This design was run with a modified .lib file in place of the original IHP SG13G2 PDK's. Gate delays, capacitances and power were changed (see the excerpt below), so these are not the results of the original IHP SG13G2. The PDK's .lef, .gds and wire RC files are unchanged.

<file path="src/rtl/rst_seq_rx.sv">
// Purpose : reset receiver/sequencer; synchronises Rst release, then releases core and peripheral domains in order.
// Latency : RstCore_n rises SYNC_STAGES+CORE_DLY edges after release, RstPeriph_n/Ready PERIPH_DLY edges later.
// Backpr. : SwRstReq is a level held until SwRstAck; requests outside RUN are ignored and not counted.
//
// Ports:
//   Clk          system clock, rising edge
//   Rst          asynchronous active-high system reset
//   SwRstReq     software reset request (level)
//   SwRstAck     one-cycle acknowledge of an accepted request
//   RstCore_n    core domain reset, active low
//   RstPeriph_n  peripheral domain reset, active low
//   Ready        both domains out of reset
//   RstCount     accepted software resets, saturating
module rst_seq_rx #(
    parameter int SYNC_STAGES = 2,
    parameter int CORE_DLY    = 16,
    parameter int PERIPH_DLY  = 8,
    parameter int CNT_W       = 8
) (
    input  logic             Clk,
    input  logic             Rst,
    input  logic             SwRstReq,
    output logic             SwRstAck,
    output logic             RstCore_n,
    output logic             RstPeriph_n,
    output logic             Ready,
    output logic [CNT_W-1:0] RstCount
);

    typedef enum logic [2:0] {
        HOLD        = 3'd0,
        CORE_WAIT   = 3'd1,
        PERIPH_WAIT = 3'd2,
        RUN         = 3'd3,
        SW_RST      = 3'd4
    } state_t;

    localparam int MAX_DLY = (CORE_DLY > PERIPH_DLY) ? CORE_DLY : PERIPH_DLY;
    localparam int DLY_W   = (MAX_DLY > 1) ? $clog2(MAX_DLY) : 1;

    // Wait states exit when the counter reads zero, so a delay of N edges loads N-1.
    localparam logic [DLY_W-1:0] CORE_LD   = DLY_W'(CORE_DLY - 1);
    localparam logic [DLY_W-1:0] PERIPH_LD = DLY_W'(PERIPH_DLY - 1);

    state_t                 r_state;
    logic [SYNC_STAGES-1:0] r_sync;
    logic [DLY_W-1:0]       r_dly;
    logic                   r_core_n;
    logic                   r_periph_n;
    logic                   r_ack;
    logic [CNT_W-1:0]       r_cnt;

    state_t                 w_state_nxt;
    logic [DLY_W-1:0]       w_dly_nxt;
    logic                   w_core_n_nxt;
    logic                   w_periph_n_nxt;
    logic                   w_ack_nxt;
    logic [CNT_W-1:0]       w_cnt_nxt;
    logic                   w_sync_done;

    // The last stage turns 1 on this edge when the one before it is already 1;
    // leaving HOLD on that same edge puts synchronised release at E(SYNC_STAGES).
    assign w_sync_done = r_sync[SYNC_STAGES-2];

    // State register: every output is a flop, cleared asynchronously by Rst.
    always_ff @(posedge Clk or posedge Rst) begin
        if (Rst) begin
            r_state    <= HOLD;
            r_sync     <= '0;
            r_dly      <= '0;
            r_core_n   <= 1'b0;
            r_periph_n <= 1'b0;
            r_ack      <= 1'b0;
            r_cnt      <= '0;
        end else begin
            r_state    <= w_state_nxt;
            // Keeps shifting ones; after release it stays all-ones, so a
            // software reset never re-runs the synchroniser.
            r_sync     <= {r_sync[SYNC_STAGES-2:0], 1'b1};
            r_dly      <= w_dly_nxt;
            r_core_n   <= w_core_n_nxt;
            r_periph_n <= w_periph_n_nxt;
            r_ack      <= w_ack_nxt;
            r_cnt      <= w_cnt_nxt;
        end
    end

    // Next-state and shared delay counter.
    always_comb begin
        w_state_nxt = r_state;
        w_dly_nxt   = r_dly;
        case (r_state)
            HOLD: begin
                if (w_sync_done) begin
                    w_state_nxt = CORE_WAIT;
                    w_dly_nxt   = CORE_LD;
                end
            end
            CORE_WAIT: begin
                if (r_dly == '0) begin
                    w_state_nxt = PERIPH_WAIT;
                    w_dly_nxt   = PERIPH_LD;
                end else begin
                    w_dly_nxt = r_dly - DLY_W'(1);
                end
            end
            PERIPH_WAIT: begin
                if (r_dly == '0) begin
                    w_state_nxt = RUN;
                end else begin
                    w_dly_nxt = r_dly - DLY_W'(1);
                end
            end
            RUN: begin
                if (SwRstReq) begin
                    w_state_nxt = SW_RST;
                end
            end
            SW_RST: begin
                w_state_nxt = CORE_WAIT;
                w_dly_nxt   = CORE_LD;
            end
            default: begin
                w_state_nxt = HOLD;
                w_dly_nxt   = '0;
            end
        endcase
    end

    // Output decode from the next state, so registered outputs change on the
    // same edge as the state. Core is released in both PERIPH_WAIT and RUN,
    // peripheral only in RUN, which makes the release order structural.
    always_comb begin
        w_core_n_nxt   = (w_state_nxt == PERIPH_WAIT) || (w_state_nxt == RUN);
        w_periph_n_nxt = (w_state_nxt == RUN);
        w_ack_nxt      = (r_state == RUN) && (w_state_nxt == SW_RST);
        w_cnt_nxt      = r_cnt;
        if (w_ack_nxt && (r_cnt != {CNT_W{1'b1}})) begin
            w_cnt_nxt = r_cnt + CNT_W'(1);
        end
    end

    assign SwRstAck    = r_ack;
    assign RstCore_n   = r_core_n;
    assign RstPeriph_n = r_periph_n;
    // Ready is by definition identical to the peripheral release flop.
    assign Ready       = r_periph_n;
    assign RstCount    = r_cnt;

endmodule

</file>
<file path="config.mk">
export PLATFORM = ihp-sg13g2
export DESIGN_NAME = rst_seq_rx
export DESIGN_NICKNAME = d
export VERILOG_FILES = /design/src/rtl/rst_seq_rx.sv
export SDC_FILE = /design/constraint.sdc
export NUM_CORES = 1
export LEC_CHECK = 0
export ABC_CLOCK_PERIOD_IN_PS = 1400
export BUFFER_PORTS_ARGS = -buffer_cell sg13g2_buf_2
export CAP_MARGIN = 10
export CORE_AREA = 17 17 80 83
export DETAILED_ROUTE_END_ITERATION = 6
export DIE_AREA = 0 0 97 100
export LIB_FILES = /design/modified/sg13g2_stdcell_typ_1p20V_25C.lib
export MAX_ROUTING_LAYER = Metal4
export PLACE_DENSITY_LB_ADDON = 0.1
export SKIP_CTS_REPAIR_TIMING = 1
export SYNTH_ARGS = -nofsm -noshare
export SYNTH_HDL_FRONTEND = slang
export SYNTH_SLANG_ARGS = --single-unit
</file>
<file path="constraint.sdc">
create_clock -name Clk -period 1.4 [get_ports Clk]
set_input_delay 0.14 -clock Clk [delete_from_list [all_inputs] [get_ports Clk]]
set_output_delay 0.14 -clock Clk [all_outputs]
set_load 0.005 [all_outputs]
</file>
<file path="ihp-sg13g2_excerpts/config.mk">
# From ihp-sg13g2/config.mk (excerpt)
# A value set with ?= is a default, which the design's own settings replace.
export DONT_USE_CELLS += \
sg13g2_lgcp_1 \
sg13g2_sighold \
sg13g2_slgcp_1 \
sg13g2_dfrbp_2
export IO_PLACER_V ?= Metal2
export IO_PLACER_H ?= Metal3
export CORE_MARGIN ?= 17.5
export PLACE_DENSITY ?= 0.65
export MIN_ROUTING_LAYER    ?= Metal2
export MAX_ROUTING_LAYER    ?= Metal5
</file>
<file path="ihp-sg13g2_excerpts/tech.lef">
# From ihp-sg13g2/lef/sg13g2_tech.lef (excerpt)
LAYER Metal2
  TYPE ROUTING ;
  DIRECTION VERTICAL ;
  PITCH 0.48 ;
  WIDTH 0.20 ;
END Metal2
LAYER Metal3
  TYPE ROUTING ;
  DIRECTION HORIZONTAL ;
  PITCH 0.42 ;
  WIDTH 0.20 ;
END Metal3
LAYER Metal4
  TYPE ROUTING ;
  DIRECTION VERTICAL ;
  PITCH 0.48 ;
  WIDTH 0.20 ;
END Metal4
LAYER Metal5
  TYPE ROUTING ;
  DIRECTION HORIZONTAL ;
  PITCH 0.42 ;
  WIDTH 0.20 ;
END Metal5
# From ihp-sg13g2/lef/sg13g2_stdcell.lef (excerpt)
SITE CoreSite
  CLASS CORE ;
  SIZE 0.48 BY 3.78 ;
END CoreSite
</file>
<file path="ihp-sg13g2_excerpts/setRC.tcl">
# From ihp-sg13g2/setRC.tcl (excerpt)
# Resistance in kohm and capacitance in pF, per um of wire. Final timing uses extracted values instead.
set_layer_rc -layer Metal2 -resistance 2.53519E-03 -capacitance 1.69121E-04
set_layer_rc -layer Metal3 -resistance 1.54329E-03 -capacitance 1.82832E-04
set_layer_rc -layer Metal4 -resistance 6.31424E-04 -capacitance 1.66454E-04
set_layer_rc -layer Metal5 -resistance 6.84051E-04 -capacitance 8.57431E-05
set_wire_rc -signal -resistance 2.07259E-03 -capacitance 1.73072E-04
set_wire_rc -clock -resistance 2.48603E-03 -capacitance 1.44812E-04
</file>
<file path="ihp-sg13g2_excerpts/modified/cells.lib">
/* Modified .lib (not the original IHP SG13G2 values) */
/* Excerpt of the modified library that the flow read. Cells: for some kinds of gate, the type with
   the most instances after synthesis of the first run. Some cells of the worst setup path after
   layout of the first run are included. Delay tables are given for some arcs of that path, cut to
   the rows and columns near its slews and loads. Where several tables fit an arc's edges, the
   slowest sets its delay; tables that set no delay on this path are left out. The other tables are
   samples, cut to their first index points. Other cells, attributes and tables are omitted. */
/* /design/modified/sg13g2_stdcell_typ_1p20V_25C.lib (modified) */
library (sg13g2_stdcell_typ_1p20V_25C) {
  delay_model : table_lookup;
  capacitive_load_unit (1,pf);
  leakage_power_unit : "1pW";
  time_unit : "1ns";
  voltage_unit : "1V";
  input_threshold_pct_fall : 50;
  input_threshold_pct_rise : 50;
  nom_voltage : 1.2;
  output_threshold_pct_fall : 50;
  output_threshold_pct_rise : 50;
  slew_lower_threshold_pct_fall : 20;
  slew_lower_threshold_pct_rise : 20;
  slew_upper_threshold_pct_fall : 80;
  slew_upper_threshold_pct_rise : 80;
  power_lut_template (POWER_7x7ds1) {
    variable_1 : input_transition_time;
    variable_2 : total_output_net_capacitance;
  }
  lu_table_template (TIMING_DELAY_7x7ds1) {
    variable_1 : input_net_transition;
    variable_2 : total_output_net_capacitance;
  }
  power_lut_template (passive_POWER_7x1ds1) {
    variable_1 : input_transition_time;
  }
  cell (sg13g2_a21oi_1) {
    area : 9.072;
    cell_leakage_power : 295.351;
    pin (Y) {
      direction : "output";
      function : "!((A1*A2)+B1)";
      timing () {
        related_pin : "B1";
        timing_sense : negative_unate;
        timing_type : combinational;
        when : "(A1 * !A2)";
        cell_rise (TIMING_DELAY_7x7ds1) {
          index_1 ("0.0186, 0.0966");
          index_2 ("0.001, 0.0234");
          values ( \
            "0.073458, 0.295284", \
            "0.118647, 0.353778" \
          );
        }
      }
    }
    pin (A1) {
      direction : "input";
      capacitance : 0.00232072;
    }
    pin (A2) {
      direction : "input";
      capacitance : 0.00234811;
    }
    pin (B1) {
      direction : "input";
      capacitance : 0.00221628;
    }
  }
  cell (sg13g2_and3_1) {
    area : 12.7008;
    cell_leakage_power : 199.46;
    pin (X) {
      direction : "output";
      function : "(A*B*C)";
      timing () {
        related_pin : "A";
        timing_sense : positive_unate;
        timing_type : combinational;
        cell_rise (TIMING_DELAY_7x7ds1) {
          index_1 ("0.0186, 0.0966");
          index_2 ("0.001, 0.0234");
          values ( \
            "0.125861, 0.231711", \
            "0.17038, 0.276945" \
          );
        }
      }
    }
    pin (A) {
      direction : "input";
      capacitance : 0.00261179;
    }
    pin (B) {
      direction : "input";
      capacitance : 0.00258984;
    }
    pin (C) {
      direction : "input";
      capacitance : 0.00259815;
    }
  }
  cell (sg13g2_buf_1) {
    area : 7.2576;
    cell_leakage_power : 215.118;
    pin (X) {
      direction : "output";
      function : "A";
    }
    pin (A) {
      direction : "input";
      capacitance : 0.00228602;
    }
  }
  cell (sg13g2_buf_2) {
    area : 9.072;
    pin (X) {
      direction : "output";
      function : "A";
      timing () {
        related_pin : "A";
        timing_sense : positive_unate;
        timing_type : combinational;
        cell_fall (TIMING_DELAY_7x7ds1) {
          index_1 ("0.0966, 0.174");
          index_2 ("0.001, 0.0468");
          values ( \
            "0.134314, 0.221006", \
            "0.167231, 0.256552" \
          );
        }
      }
    }
    pin (A) {
      direction : "input";
      capacitance : 0.00264545;
    }
  }
  cell (sg13g2_dfrbpq_1) {
    area : 48.9888;
    cell_leakage_power : 1092.5;
    pin (Q) {
      direction : "output";
      function : "IQ";
    }
    pin (CLK) {
      direction : "input";
      capacitance : 0.00207726;
      internal_power () {
        rise_power (passive_POWER_7x1ds1) {
          index_1 ("0.0186, 0.0966");
          values ( \
            "0.0134771, 0.0130058" \
          );
        }
      }
    }
    pin (D) {
      direction : "input";
      capacitance : 0.00106471;
    }
    pin (RESET_B) {
      direction : "input";
      capacitance : 0.00381499;
    }
    ff (IQ,IQN) {
      clear : "RESET_B'";
      clocked_on : "CLK";
      next_state : "D";
    }
  }
  cell (sg13g2_dfrbpq_2) {
    area : 50.8032;
    pin (Q) {
      direction : "output";
      function : "IQ";
      timing () {
        related_pin : "CLK";
        timing_sense : non_unate;
        timing_type : rising_edge;
        cell_fall (TIMING_DELAY_7x7ds1) {
          index_1 ("0.0186, 0.0966, 0.174");
          index_2 ("0.001, 0.0468");
          values ( \
            "0.235182, 0.323128", \
            "0.288166, 0.37601", \
            "0.32386, 0.411697" \
          );
        }
      }
    }
    pin (CLK) {
      direction : "input";
      capacitance : 0.00208429;
    }
    pin (D) {
      direction : "input";
      capacitance : 0.00106746;
    }
    pin (RESET_B) {
      direction : "input";
      capacitance : 0.00384804;
    }
    ff (IQ,IQN) {
      clear : "RESET_B'";
      clocked_on : "CLK";
      next_state : "D";
    }
  }
  cell (sg13g2_inv_1) {
    area : 5.4432;
    cell_leakage_power : 83.1642;
    pin (Y) {
      direction : "output";
      function : "!(A)";
      timing () {
        related_pin : "A";
        timing_sense : negative_unate;
        timing_type : combinational;
        cell_rise (TIMING_DELAY_7x7ds1) {
          index_1 ("0.0186, 0.0966");
          index_2 ("0.001, 0.0234");
          values ( \
            "0.0257059, 0.106121", \
            "0.0497917, 0.159224" \
          );
        }
      }
    }
    pin (A) {
      direction : "input";
      capacitance : 0.00212191;
    }
  }
  cell (sg13g2_mux2_1) {
    area : 18.144;
    cell_leakage_power : 485.288;
    pin (X) {
      direction : "output";
      function : "(!S*A0)+(S*A1)";
      timing () {
        related_pin : "A0";
        timing_sense : positive_unate;
        timing_type : combinational;
        cell_rise (TIMING_DELAY_7x7ds1) {
          index_1 ("0.0186, 0.0966, 0.174");
          index_2 ("0.001, 0.0234");
          values ( \
            "0.0878716, 0.166418", \
            "0.127371, 0.206288", \
            "0.154251, 0.234161" \
          );
        }
      }
      internal_power () {
        related_pin : "S";
        rise_power (POWER_7x7ds1) {
          index_1 ("0.0186, 0.0966, 0.174");
          index_2 ("0.001, 0.0234, 0.039");
          values ( \
            "0.00744295, 0.00775504, 0.00777759", \
            "0.00736805, 0.00766432, 0.00771221", \
            "0.00734247, 0.00758068, 0.00763119" \
          );
        }
      }
    }
    pin (A0) {
      direction : "input";
      capacitance : 0.00228005;
    }
    pin (A1) {
      direction : "input";
      capacitance : 0.00236538;
    }
    pin (S) {
      direction : "input";
      capacitance : 0.00414125;
    }
  }
  cell (sg13g2_nand2_1) {
    area : 7.2576;
    cell_leakage_power : 164.929;
    pin (Y) {
      direction : "output";
      function : "!(A*B)";
    }
    pin (A) {
      direction : "input";
      capacitance : 0.00256848;
    }
    pin (B) {
      direction : "input";
      capacitance : 0.00265053;
    }
  }
  cell (sg13g2_nand2b_2) {
    area : 14.5152;
    pin (Y) {
      direction : "output";
      function : "!(!A_N*B)";
      timing () {
        related_pin : "A_N";
        timing_sense : positive_unate;
        timing_type : combinational;
        cell_fall (TIMING_DELAY_7x7ds1) {
          index_1 ("0.0186, 0.0966");
          index_2 ("0.001, 0.0468, 0.078");
          values ( \
            "0.164217, 0.367054, 0.497199", \
            "0.238655, 0.44193, 0.572243" \
          );
        }
      }
    }
    pin (A_N) {
      direction : "input";
      capacitance : 0.00195772;
    }
    pin (B) {
      direction : "input";
      capacitance : 0.00499794;
    }
  }
  cell (sg13g2_nor2_1) {
    area : 7.2576;
    cell_leakage_power : 143.458;
    pin (Y) {
      direction : "output";
      function : "!(A+B)";
      timing () {
        related_pin : "B";
        timing_sense : negative_unate;
        timing_type : combinational;
        cell_fall (TIMING_DELAY_7x7ds1) {
          index_1 ("0.0186, 0.0966");
          index_2 ("0.001, 0.0234");
          values ( \
            "0.0331274, 0.111348", \
            "0.0652267, 0.180869" \
          );
        }
      }
      internal_power () {
        related_pin : "B";
        rise_power (POWER_7x7ds1) {
          index_1 ("0.0186, 0.0966, 0.174");
          index_2 ("0.001, 0.0234, 0.039");
          values ( \
            "0.00210409, 0.00249764, 0.0025", \
            "0.00202551, 0.00225905, 0.0022925", \
            "0.00217066, 0.00223821, 0.00225615" \
          );
        }
      }
    }
    pin (A) {
      direction : "input";
      capacitance : 0.00297987;
    }
    pin (B) {
      direction : "input";
      capacitance : 0.00286068;
    }
  }
  cell (sg13g2_o21ai_1) {
    area : 9.072;
    cell_leakage_power : 200.091;
    pin (Y) {
      direction : "output";
      function : "!((A1+A2)*B1)";
      timing () {
        related_pin : "A1";
        timing_sense : negative_unate;
        timing_type : combinational;
        cell_rise (TIMING_DELAY_7x7ds1) {
          index_1 ("0.0186, 0.0966, 0.174");
          index_2 ("0.001, 0.0234, 0.039");
          values ( \
            "0.0868939, 0.290715, 0.430279", \
            "0.123953, 0.332842, 0.472774", \
            "0.148049, 0.368895, 0.509339" \
          );
        }
      }
    }
    pin (A1) {
      direction : "input";
      capacitance : 0.00252866;
    }
    pin (A2) {
      direction : "input";
      capacitance : 0.00250545;
    }
    pin (B1) {
      direction : "input";
      capacitance : 0.00240722;
    }
  }
  cell (sg13g2_or4_1) {
    area : 14.5152;
    cell_leakage_power : 235.807;
    pin (X) {
      direction : "output";
      function : "(A+B+C+D)";
      timing () {
        related_pin : "C";
        timing_sense : positive_unate;
        timing_type : combinational;
        cell_fall (TIMING_DELAY_7x7ds1) {
          index_1 ("0.0966, 0.174");
          index_2 ("0.001, 0.0234");
          values ( \
            "0.393323, 0.572243", \
            "0.437124, 0.617794" \
          );
        }
      }
    }
    pin (A) {
      direction : "input";
      capacitance : 0.00219967;
    }
    pin (B) {
      direction : "input";
      capacitance : 0.00212258;
    }
    pin (C) {
      direction : "input";
      capacitance : 0.00209473;
    }
    pin (D) {
      direction : "input";
      capacitance : 0.00202495;
    }
  }
  cell (sg13g2_tiehi) {
    area : 7.2576;
    cell_leakage_power : 140.52;
    pin (L_HI) {
      direction : "output";
      function : "1";
    }
  }
}
</file>
(results with the modified .lib)
# The excerpt's cells in the synthesized netlist of the first run
# synth_cells_by_type
cell	n	total_area_um2
dfrbpq_1	17	832.8
nor2_1	10	72.6
inv_1	10	54.4
o21ai_1	7	63.5
a21oi_1	6	54.4
nand2_1	6	43.5
mux2_1	4	72.6
or4_1	2	29.0
buf_1	2	14.5
nand2b_2	1	14.5
and3_1	1	12.7
tiehi	1	7.3
other types (13)	30	321.0
all cells	97	1592.9

# Cell delays on the worst setup path of the routed design of the first run
# With extracted wires. A load is pins plus wire; the timer also models wire resistance, so a delay can differ from the table's value at that load.
# layout_path_start
path_kind	register to register
launch_clk_at_ns	0.2540
# layout_arcs
cell	pins	edges	input_wire_delay_ns	input_transition_ns	load_cap_pF	arc_delay_ns	out_arrival_ns
dfrbpq_2	CLK -> Q	rise -> fall	0.0000	0.0710	0.0052	0.2788	0.5328
nand2b_2	A_N -> Y	fall -> fall	0.0000	0.0323	0.0180	0.2524	0.7852
or4_1	C -> X	fall -> fall	0.0000	0.1368	0.0111	0.4968	1.2821
buf_2	A -> X	fall -> fall	0.0001	0.1374	0.0073	0.1638	1.4460
a21oi_1	B1 -> Y	fall -> rise	0.0000	0.0396	0.0033	0.1085	1.5546
nor2_1	B -> Y	rise -> fall	0.0000	0.0955	0.0015	0.0674	1.6219
# layout_capture
arrival_time_ns	1.6219
t_required_ns	1.5010
setup_slack_ns	-0.1209

(results with the modified .lib)
==> results of run 1 <==
## registers in the layout, indices dropped and copies added, names as in the netlist
register   count
Ready          1
RstCore_n      1
RstCount       8
SwRstAck       1
r_dly          4
r_state        1
r_sync         1
## report_power, final
group	switching, mW	internal (mW)
clock	0.0980	0.0628
combinational	0.247	0.242
sequential	0.0498	1.02
total	0.395	1.32
## path summary, 6_finish.rpt
kind,end,cells after the start
hold reg to reg,r_dly[3],1
setup reg to reg,RstCount[1],5
hold / removal,Ready,4
max in group asynchronous,RstCount[2],3
setup / recovery,RstCount[1],5
min in group asynchronous,RstCount[1],2
## cell usage after synthesis, types with 3 or more instances
master     n  area, sq um
a21o_1     3         38.1
nand2_1    6         43.5
nand4_1    3         32.7
dfrbpq_1  17          833
o21ai_1    7         63.5
nor2b_1    4         36.3
a22oi_1    4         43.4
mux2_1     4         72.6
inv_1     10         54.4
a21oi_1    6         54.4
nor3_1     4         36.3
nand3_1    3         27.2
nor2_1    10         72.6
## stage by stage
stage	std cells	hold slack (ns)	power [mW]	setup slack, ns	cell area [sq um]
finish	154	0.284	1.72	-0.121	2080
global route	154	0.293	1.81	-0.267	2080
CTS	146	0.281	1.66	-0.124	1980
detailed placement	138	0.481	1.50	-0.0925	1920
global placement	138	0.473	1.50	-0.0729	1920
floorplan	97	0.336	1.33	-0.0623	1600
## cell families (layout without fill, tap and decap cells)
logic type / count (synthesis) / in the layout / share of synthesized area
multiplexers: 4 / 4 / 0.0456
AND/OR/NAND/NOR: 43 / 43 / 0.259
AO/OA/AOI/OAI: 20 / 20 / 0.125
buffers and inverters: 12 / 69 / 0.0433
flip-flops: 17 / 17 / 0.523
other: 1 / 1 / 0.00456
## worst max-delay path: stages, from the launching register on
cell and delay (ns):
dfrbpq_2 0.28, nand2b_2 0.25, or4_1 0.50, buf_2 0.16, a21oi_1 0.11, nor2_1 0.07
## layout by cell type (no fill, tap or decap), drive strengths merged, types with 3 or more instances in the layout
| master | synthesis | layout |
|---|---|---|
| nand2 | 7 | 7 |
| inv | 10 | 13 |
| nor3 | 6 | 6 |
| nor2b | 4 | 4 |
| mux2 | 4 | 4 |
| nand4 | 3 | 3 |
| a21oi | 6 | 6 |
| nand3 | 3 | 3 |
| a22oi | 4 | 4 |
| o21ai | 7 | 7 |
| nor2 | 11 | 11 |
| dfrbpq | 17 | 17 |
| buf | 2 | 56 |
| a21o | 3 | 3 |
## metal layers
layer	wire length, um	GRT usage
Metal5	0	-
Metal4	51	0
Metal3	1340	0.0760
Metal2	1590	0.111
## layout make-up
cell class	instances	area [sq um]
fillers	229	1700
flip-flops and latches	17	846
multi-input cells	67	702
repair buffers	51	406
inverters	10	54.4
clock buffers	5	45.4
clock inverters	3	16.3
tie cells	1	7.26
==> impl_metrics.ini, run 1 <==
[setup_path]
worstSetupStartpoint = SwRstAck
critPathKind = flip-flop to flip-flop
end_kind = flip-flop
start_kind = flip-flop
cp.required_ns = 1.50
rrSetupSlack_ns = -0.12
path_max_fanout = 4
r2r-start = SwRstAck
crit_arrival_ns = 1.62

[hold_path]
hold_class = input port to flip-flop
hold_start = SwRstReq

[place]
dp_hpwl_um = 2240
numPortBuffers = 14
gp_congestion = 0.560

[timing]
rsz0062_at_grt = yes
hold_viol = 0
layout_setup_ws_ns = -0.121
tns_ns = -0.415
fin_crit_sh = 1.09
finalSetupViolations = 6
max_clock_freq_mhz = 657
max_slew_margin = 0.891
drv_slew = 0
period_needed_ns = 1.52
drv_fanout = 0
skew_ns = 0.0180
tightest_slew_ns = 0.273

[synth]
ys_seq_area_frac = 0.523
postSynthAreaPerCell_sq_um = 16.4
ys_ff_latch = 17
yosys_warnings = 1
synthesis.nets = 100
synthesis.area_sq_um = 1590
ys_types = 25
synthFlopType = dfrbpq_1
synthCells = 97

[layout]
syn_to_final_growth_pct = 30.4
utilization = 0.550
diodes = 0
drive_above_1_share = 0.266
fin_nets = 156

[floorplan]
die_w_um = 97
dieHeight_um = 100
ios = 15
fp-row-count = 16
dieArea_sq_um = 9700
core_sq_um = 3770
nWellTaps = 0
start_util = 0.422

[clock_network]
ctsLongestPathBuffers = 2
clkLatencyLatePin_ns = 0.26
cts_tree = done
cts.sinks = 17
path_clk_slew_ns = 0.07
cts_root_buffer = buf_2
cts_made_buffers = 5
ctsHtreeMaxLevel = 2

[global_route]
grt_max_degree = 9
grt.total_usage = 0.0640
grt_remaining_overflow = 0
grt_pass1_vias = 842
grt_first_pass_wirelength_um = 4720
grt_antenna_before_repair = 0

[power_and_ir_drop]
worst_ir_drop_vdd_mv = 6.51
powerDensity_nw_per_um2 = 827
p_leak_nw = 265

[route]
routedWlPerCell_um = 19.4
drc = 0
vias = 840
firstDrtPassIters = 4
antenna_left = 0
wirelength_um = 2980
dr.first_iter.drc_count = 64
avgViaCountPerCell = 5.45

[status]
violations = negative setup slack
outcome = complete, but fails checks

[run]
maxCapViolCount = 0
Power figures use the tool's default switching activity.
==> run 2: changes to the inputs <==
- CORE_AREA: 17 17 80 83 -> not set
- CORE_MARGIN: not set -> 17
- CORE_UTILIZATION: not set -> 35
- DIE_AREA: 0 0 97 100 -> not set
(results with the modified .lib)
==> run 2 against run 1 <==
  * The flow still finishes with violations (negative setup slack)
  * Setup slack worse by 0.037 ns
  * Global-route usage down 0.40 points
  * Critical path depth is 1 lower
  * Critical endpoint is now RstCount[7]
  * Highest routed layer unchanged
==> impl_metrics.ini, run 2 (synthesized netlist as in run 1, its figures left out) <==
[floorplan]
start_util = 0.372
core_sq_um = 4290
nWellTaps = 0
die_w_um = 101
dieArea_sq_um = 10300
ios = 15
fp-row-count = 17
dieHeight_um = 101

[place]
place_area_sq_um = 1910
dp.cells = 136
gp_congestion = 0.581
dp_hpwl_um = 2290
pre_cts_slack_ns = -0.166
numPortBuffers = 14

[clock_network]
clkLatencyLatePin_ns = 0.28
cts_root_buffer = buf_2
ctsHtreeMaxLevel = 2
cts_tree = done
cts.sinks = 17
ctsLongestPathBuffers = 2
cts_made_buffers = 5
path_clk_slew_ns = 0.07

[layout]
fin_nets = 155
finalInstanceArea_sq_um = 2080
layout_common_cells = buf_1 (32), buf_2 (23), inv_1 (13), dfrbpq_1 (12), nor2_1 (10)
fillers = 264
layout_commonest_cell = buf_1
syn_to_final_growth_pct = 30.8
diodes = 0
final_cells = 153
utilization = 0.486
largest_reg_flops = 8
drive_above_1_share = 0.268

[timing]
max_slew_margin = 0.892
tns_ns = -0.623
layout_setup_ws_ns = -0.158
finalSetupViolations = 8
fin_crit_sh = 1.11
drv_fanout = 0
rsz0062_at_grt = yes
period_needed_ns = 1.56
max_clock_freq_mhz = 642
drv_slew = 0
skew_ns = 0.0205
tightest_slew_ns = 0.270
hold_viol = 0

[route]
antenna_left = 0
firstDrtPassIters = 4
vias = 821
dr.first_iter.drc_count = 53
routedWlPerCell_um = 19.9
wl_metal3_um = 1370
avgViaCountPerCell = 5.37
wirelength_um = 3040
wirelength_metal2_um = 1630
drc = 0
wl_metal4_um = 44

[global_route]
grt_pass1_vias = 867
grt_antenna_before_repair = 0
grt_remaining_overflow = 0
grt_max_degree = 9
grt_first_pass_wirelength_um = 4850
grt.total_usage = 0.0600

[setup_path]
cp_cell_sequence = nand4_1, nor3_2, nand3_1, o21ai_1
rrSetupSlack_ns = -0.16
start_kind = flip-flop
end_kind = flip-flop
reg2regPathDepth = 4
path_max_fanout = 3
critPathKind = flip-flop to flip-flop
critPathSlowestCell = nand3_1
slowest_delay_ns = 0.34
cp.required_ns = 1.47
crit_arrival_ns = 1.63

[power_and_ir_drop]
powerDensity_nw_per_um2 = 821
p_comb_frac = 0.281
worst_ir_drop_vdd_mv = 7.47
pwr-share-seq = 0.623
p_leak_nw = 342
p_clk_frac = 0.096
p_switching_mw = 0.398
swShare = 0.233
p_int_mw = 1.31

[status]
outcome = complete, but fails checks
violations = negative setup slack

[hold_path]
hold_class = input port to asynchronous set/reset pin

[run]
maxCapViolCount = 0
## run 2: per-layer routing
metal   part of all wire  global-route usage  vias to the layer above
Metal5                 0                   -                        -
Metal4             0.014                   0                        0
Metal3              0.45              0.0730                        8
Metal2              0.54               0.102                      356
Metal1                 -                   -                      457
## run 2: path summary, 6_finish.rpt
check                         endpoint         from
setup / recovery           RstCount[7]  RstCount[2]
setup reg to reg           RstCount[7]  RstCount[2]
hold reg to reg               r_dly[3]     r_dly[3]
max in group asynchronous  RstCount[1]          Rst
min in group Clk                 Ready     SwRstReq
hold / removal             RstCount[6]          Rst
## run 2: power groups by stage
stage / combinational (mW) / sequential (mW) / clock (mW)
detailed placement: 0.423 / 1.08 / 0
floorplan: 0.233 / 1.09 / 0
finish: 0.480 / 1.07 / 0.164
global route: 0.538 / 1.08 / 0.194
global placement: 0.423 / 1.08 / 0
CTS: 0.425 / 1.06 / 0.173
## run 2: area by class of cell
type	instances	area (sq um)	share of cell area
Clock buffer	5	45.4	0.0218
Clock inverter	3	16.3	0.00784
Inverter	10	54.4	0.0261
Multi-Input combinational cell	67	722	0.347
Sequential cell	17	842	0.404
Tie cell	1	7.26	0.00348
Timing Repair Buffer	50	396	0.190
## run 2: critical path, delay by kind of cell, from the launching register on
kind	cells	cell delay (ns)
flip-flops	1	0.28
AND/OR/NAND/NOR	3	0.91
AO/OA/AOI/OAI	1	0.17
## run 2: stage by stage
step / hold slack, ns / total power, mW
6_report: 0.257 / 1.71
3_5_place_dp: 0.483 / 1.50
3_3_place_gp: 0.475 / 1.50
4_1_cts: 0.251 / 1.66
5_1_grt: 0.240 / 1.81
2_1_floorplan: 0.336 / 1.33
==> run 3: changes to the inputs <==
- CORE_AREA: not set -> 17 17 80 83
- CORE_MARGIN: 17 -> not set
- CORE_UTILIZATION: 35 -> not set
- DIE_AREA: not set -> 0 0 97 100
- SETUP_SLACK_MARGIN: not set -> 0.2
(results with the modified .lib)
==> run 3 against run 2 <==
  * The run still ends with negative setup slack unresolved
  * Non-clock buffer count grew 1
  * Design area grew 2.3%
  * Setup slack gained 0.0043 ns
  * Critical endpoint is now RstCount[2]
  * Highest routed layer unchanged
==> impl_metrics.ini, run 3 (synthesized netlist as in run 1, its figures left out) <==
[route]
routedWlPerCell_um = 20.0
wirelength_metal2_um = 1620
antenna_left = 0
avgViaCountPerCell = 5.47
drc = 0
wl_metal3_um = 1410
dr.first_iter.drc_count = 44
top_layer_used = Metal4
vias = 843
wirelength_um = 3080
firstDrtPassIters = 4
wl_metal4_um = 47

[floorplan]
start_util = 0.422
ios = 15
dieArea_sq_um = 9700
die_w_um = 97
core_sq_um = 3770
dieHeight_um = 100
nWellTaps = 0
fp-row-count = 16

[place]
dp_hpwl_um = 2190
place_area_sq_um = 1930
dp.cells = 137
numPortBuffers = 14
gp_congestion = 0.580

[global_route]
grt.total_usage = 0.0639
grt_pass1_vias = 830
grt_remaining_overflow = 0
grt_first_pass_wirelength_um = 4610
grt_max_degree = 9
grt_antenna_before_repair = 0

[timing]
hold_viol = 0
skew_ns = 0.0165
tightest_slew_ns = 0.270
layout_setup_ws_ns = -0.154
drv_fanout = 0
max_slew_margin = 0.892
drv_slew = 0
finalSetupViolations = 9
period_needed_ns = 1.55
max_clock_freq_mhz = 644
fin_crit_sh = 1.11
worst_hold_slack_ns = 0.168
rsz0062_at_grt = yes

[setup_path]
crit_cells = 4
start_kind = flip-flop
critical-path-top-delay-family = simple AND/OR/NAND/NOR gates
r2r-start = SwRstAck
slowest_delay_ns = 0.59
reg2regPathDepth = 4
critical_path.endpoint = RstCount[2]
worstSetupStartpoint = SwRstAck
crit_arrival_ns = 1.67
critPathSlowestCell = or4_1
r2r_end = RstCount[2]
worst-path-buf-inv = 0
rrSetupSlack_ns = -0.15
end_kind = flip-flop
cp_cell_sequence = nand2b_2, or4_1, nor3_2, a21oi_2
path_max_fanout = 3
cp.required_ns = 1.51
critPathKind = flip-flop to flip-flop

[power_and_ir_drop]
p_leak_nw = 257
powerDensity_nw_per_um2 = 818
worst_ir_drop_vdd_mv = 7.06

[layout]
largest_reg_flops = 8
multiInputGateArea_sq_um = 733
layout_common_cells = buf_1 (30), buf_2 (25), inv_1 (12), dfrbpq_2 (9), nor2_1 (9)
fin_nets = 156
fillers = 222
diodes = 0
final_cells = 154
seqCellArea_sq_um = 849
drive_above_1_share = 0.331
layout_commonest_cell = buf_1
utilization = 0.564
syn_to_final_growth_pct = 33.7
finalInstanceArea_sq_um = 2130

[clock_network]
clkLatencyLatePin_ns = 0.28
ctsLongestPathBuffers = 2
cts_tree = done
cts_root_buffer = buf_2
cts.sinks = 17
path_clk_slew_ns = 0.08
ctsHtreeMaxLevel = 2
cts_made_buffers = 5

[status]
violations = negative setup slack
outcome = complete, but fails checks

[run]
maxCapViolCount = 0

[hold_path]
hold_class = input port to asynchronous set/reset pin
## run 3: cell types whose count changed in the layout (fill, tap and decap cells not counted), sizes merged
| cell | change |
|---|---|
| buf | +1 |
## run 3: layout make-up
| class | instances | area share |
|---|---|---|
| repair buffers | 51 | 0.198 |
| clock inverters | 3 | 0.00767 |
| multi-input cells | 67 | 0.344 |
| inverters | 10 | 0.0264 |
| flip-flops and latches | 17 | 0.399 |
| tie cells | 1 | 0.00341 |
| clock buffers | 5 | 0.0213 |
## run 3: metrics by stage
stage / total power [mW] / setup TNS, ns / setup WS (ns)
3_3_place_gp: 1.50 / -0.226 / -0.0857
3_5_place_dp: 1.51 / -0.333 / -0.0972
5_1_grt: 1.84 / -1.98 / -0.245
6_report: 1.74 / -0.895 / -0.154
4_1_cts: 1.67 / -0.672 / -0.160
2_1_floorplan: 1.34 / -0.159 / -0.0623
## run 3: how the worst min path moves through the flow
| stage | depth (start not counted) | startpoint | endpoint | slack, ns |
|---|---|---|---|---|
| floorplan | 2 | SwRstReq | Ready | 0.34 |
| global placement | 2 | Rst | Ready | 0.44 |
| detailed placement | 2 | Rst | Ready | 0.44 |
| CTS | 2 | Rst | Ready | 0.17 |
| global route | 2 | Rst | Ready | 0.13 |
| finish | 2 | Rst | Ready | 0.17 |
## run 3: power breakdown
part	switching [mW]	internal, mW	total, mW
sequential	0.0486	1.01	1.06
combinational	0.258	0.258	0.516
clock	0.102	0.0627	0.165
total	0.408	1.33	1.74
## run 3: routing by layer
layer / vias to the layer above / GRT usage
Metal5: - / -
Metal4: 0 / 0
Metal3: 8 / 0.0786
Metal2: 374 / 0.107
Metal1: 461 / -
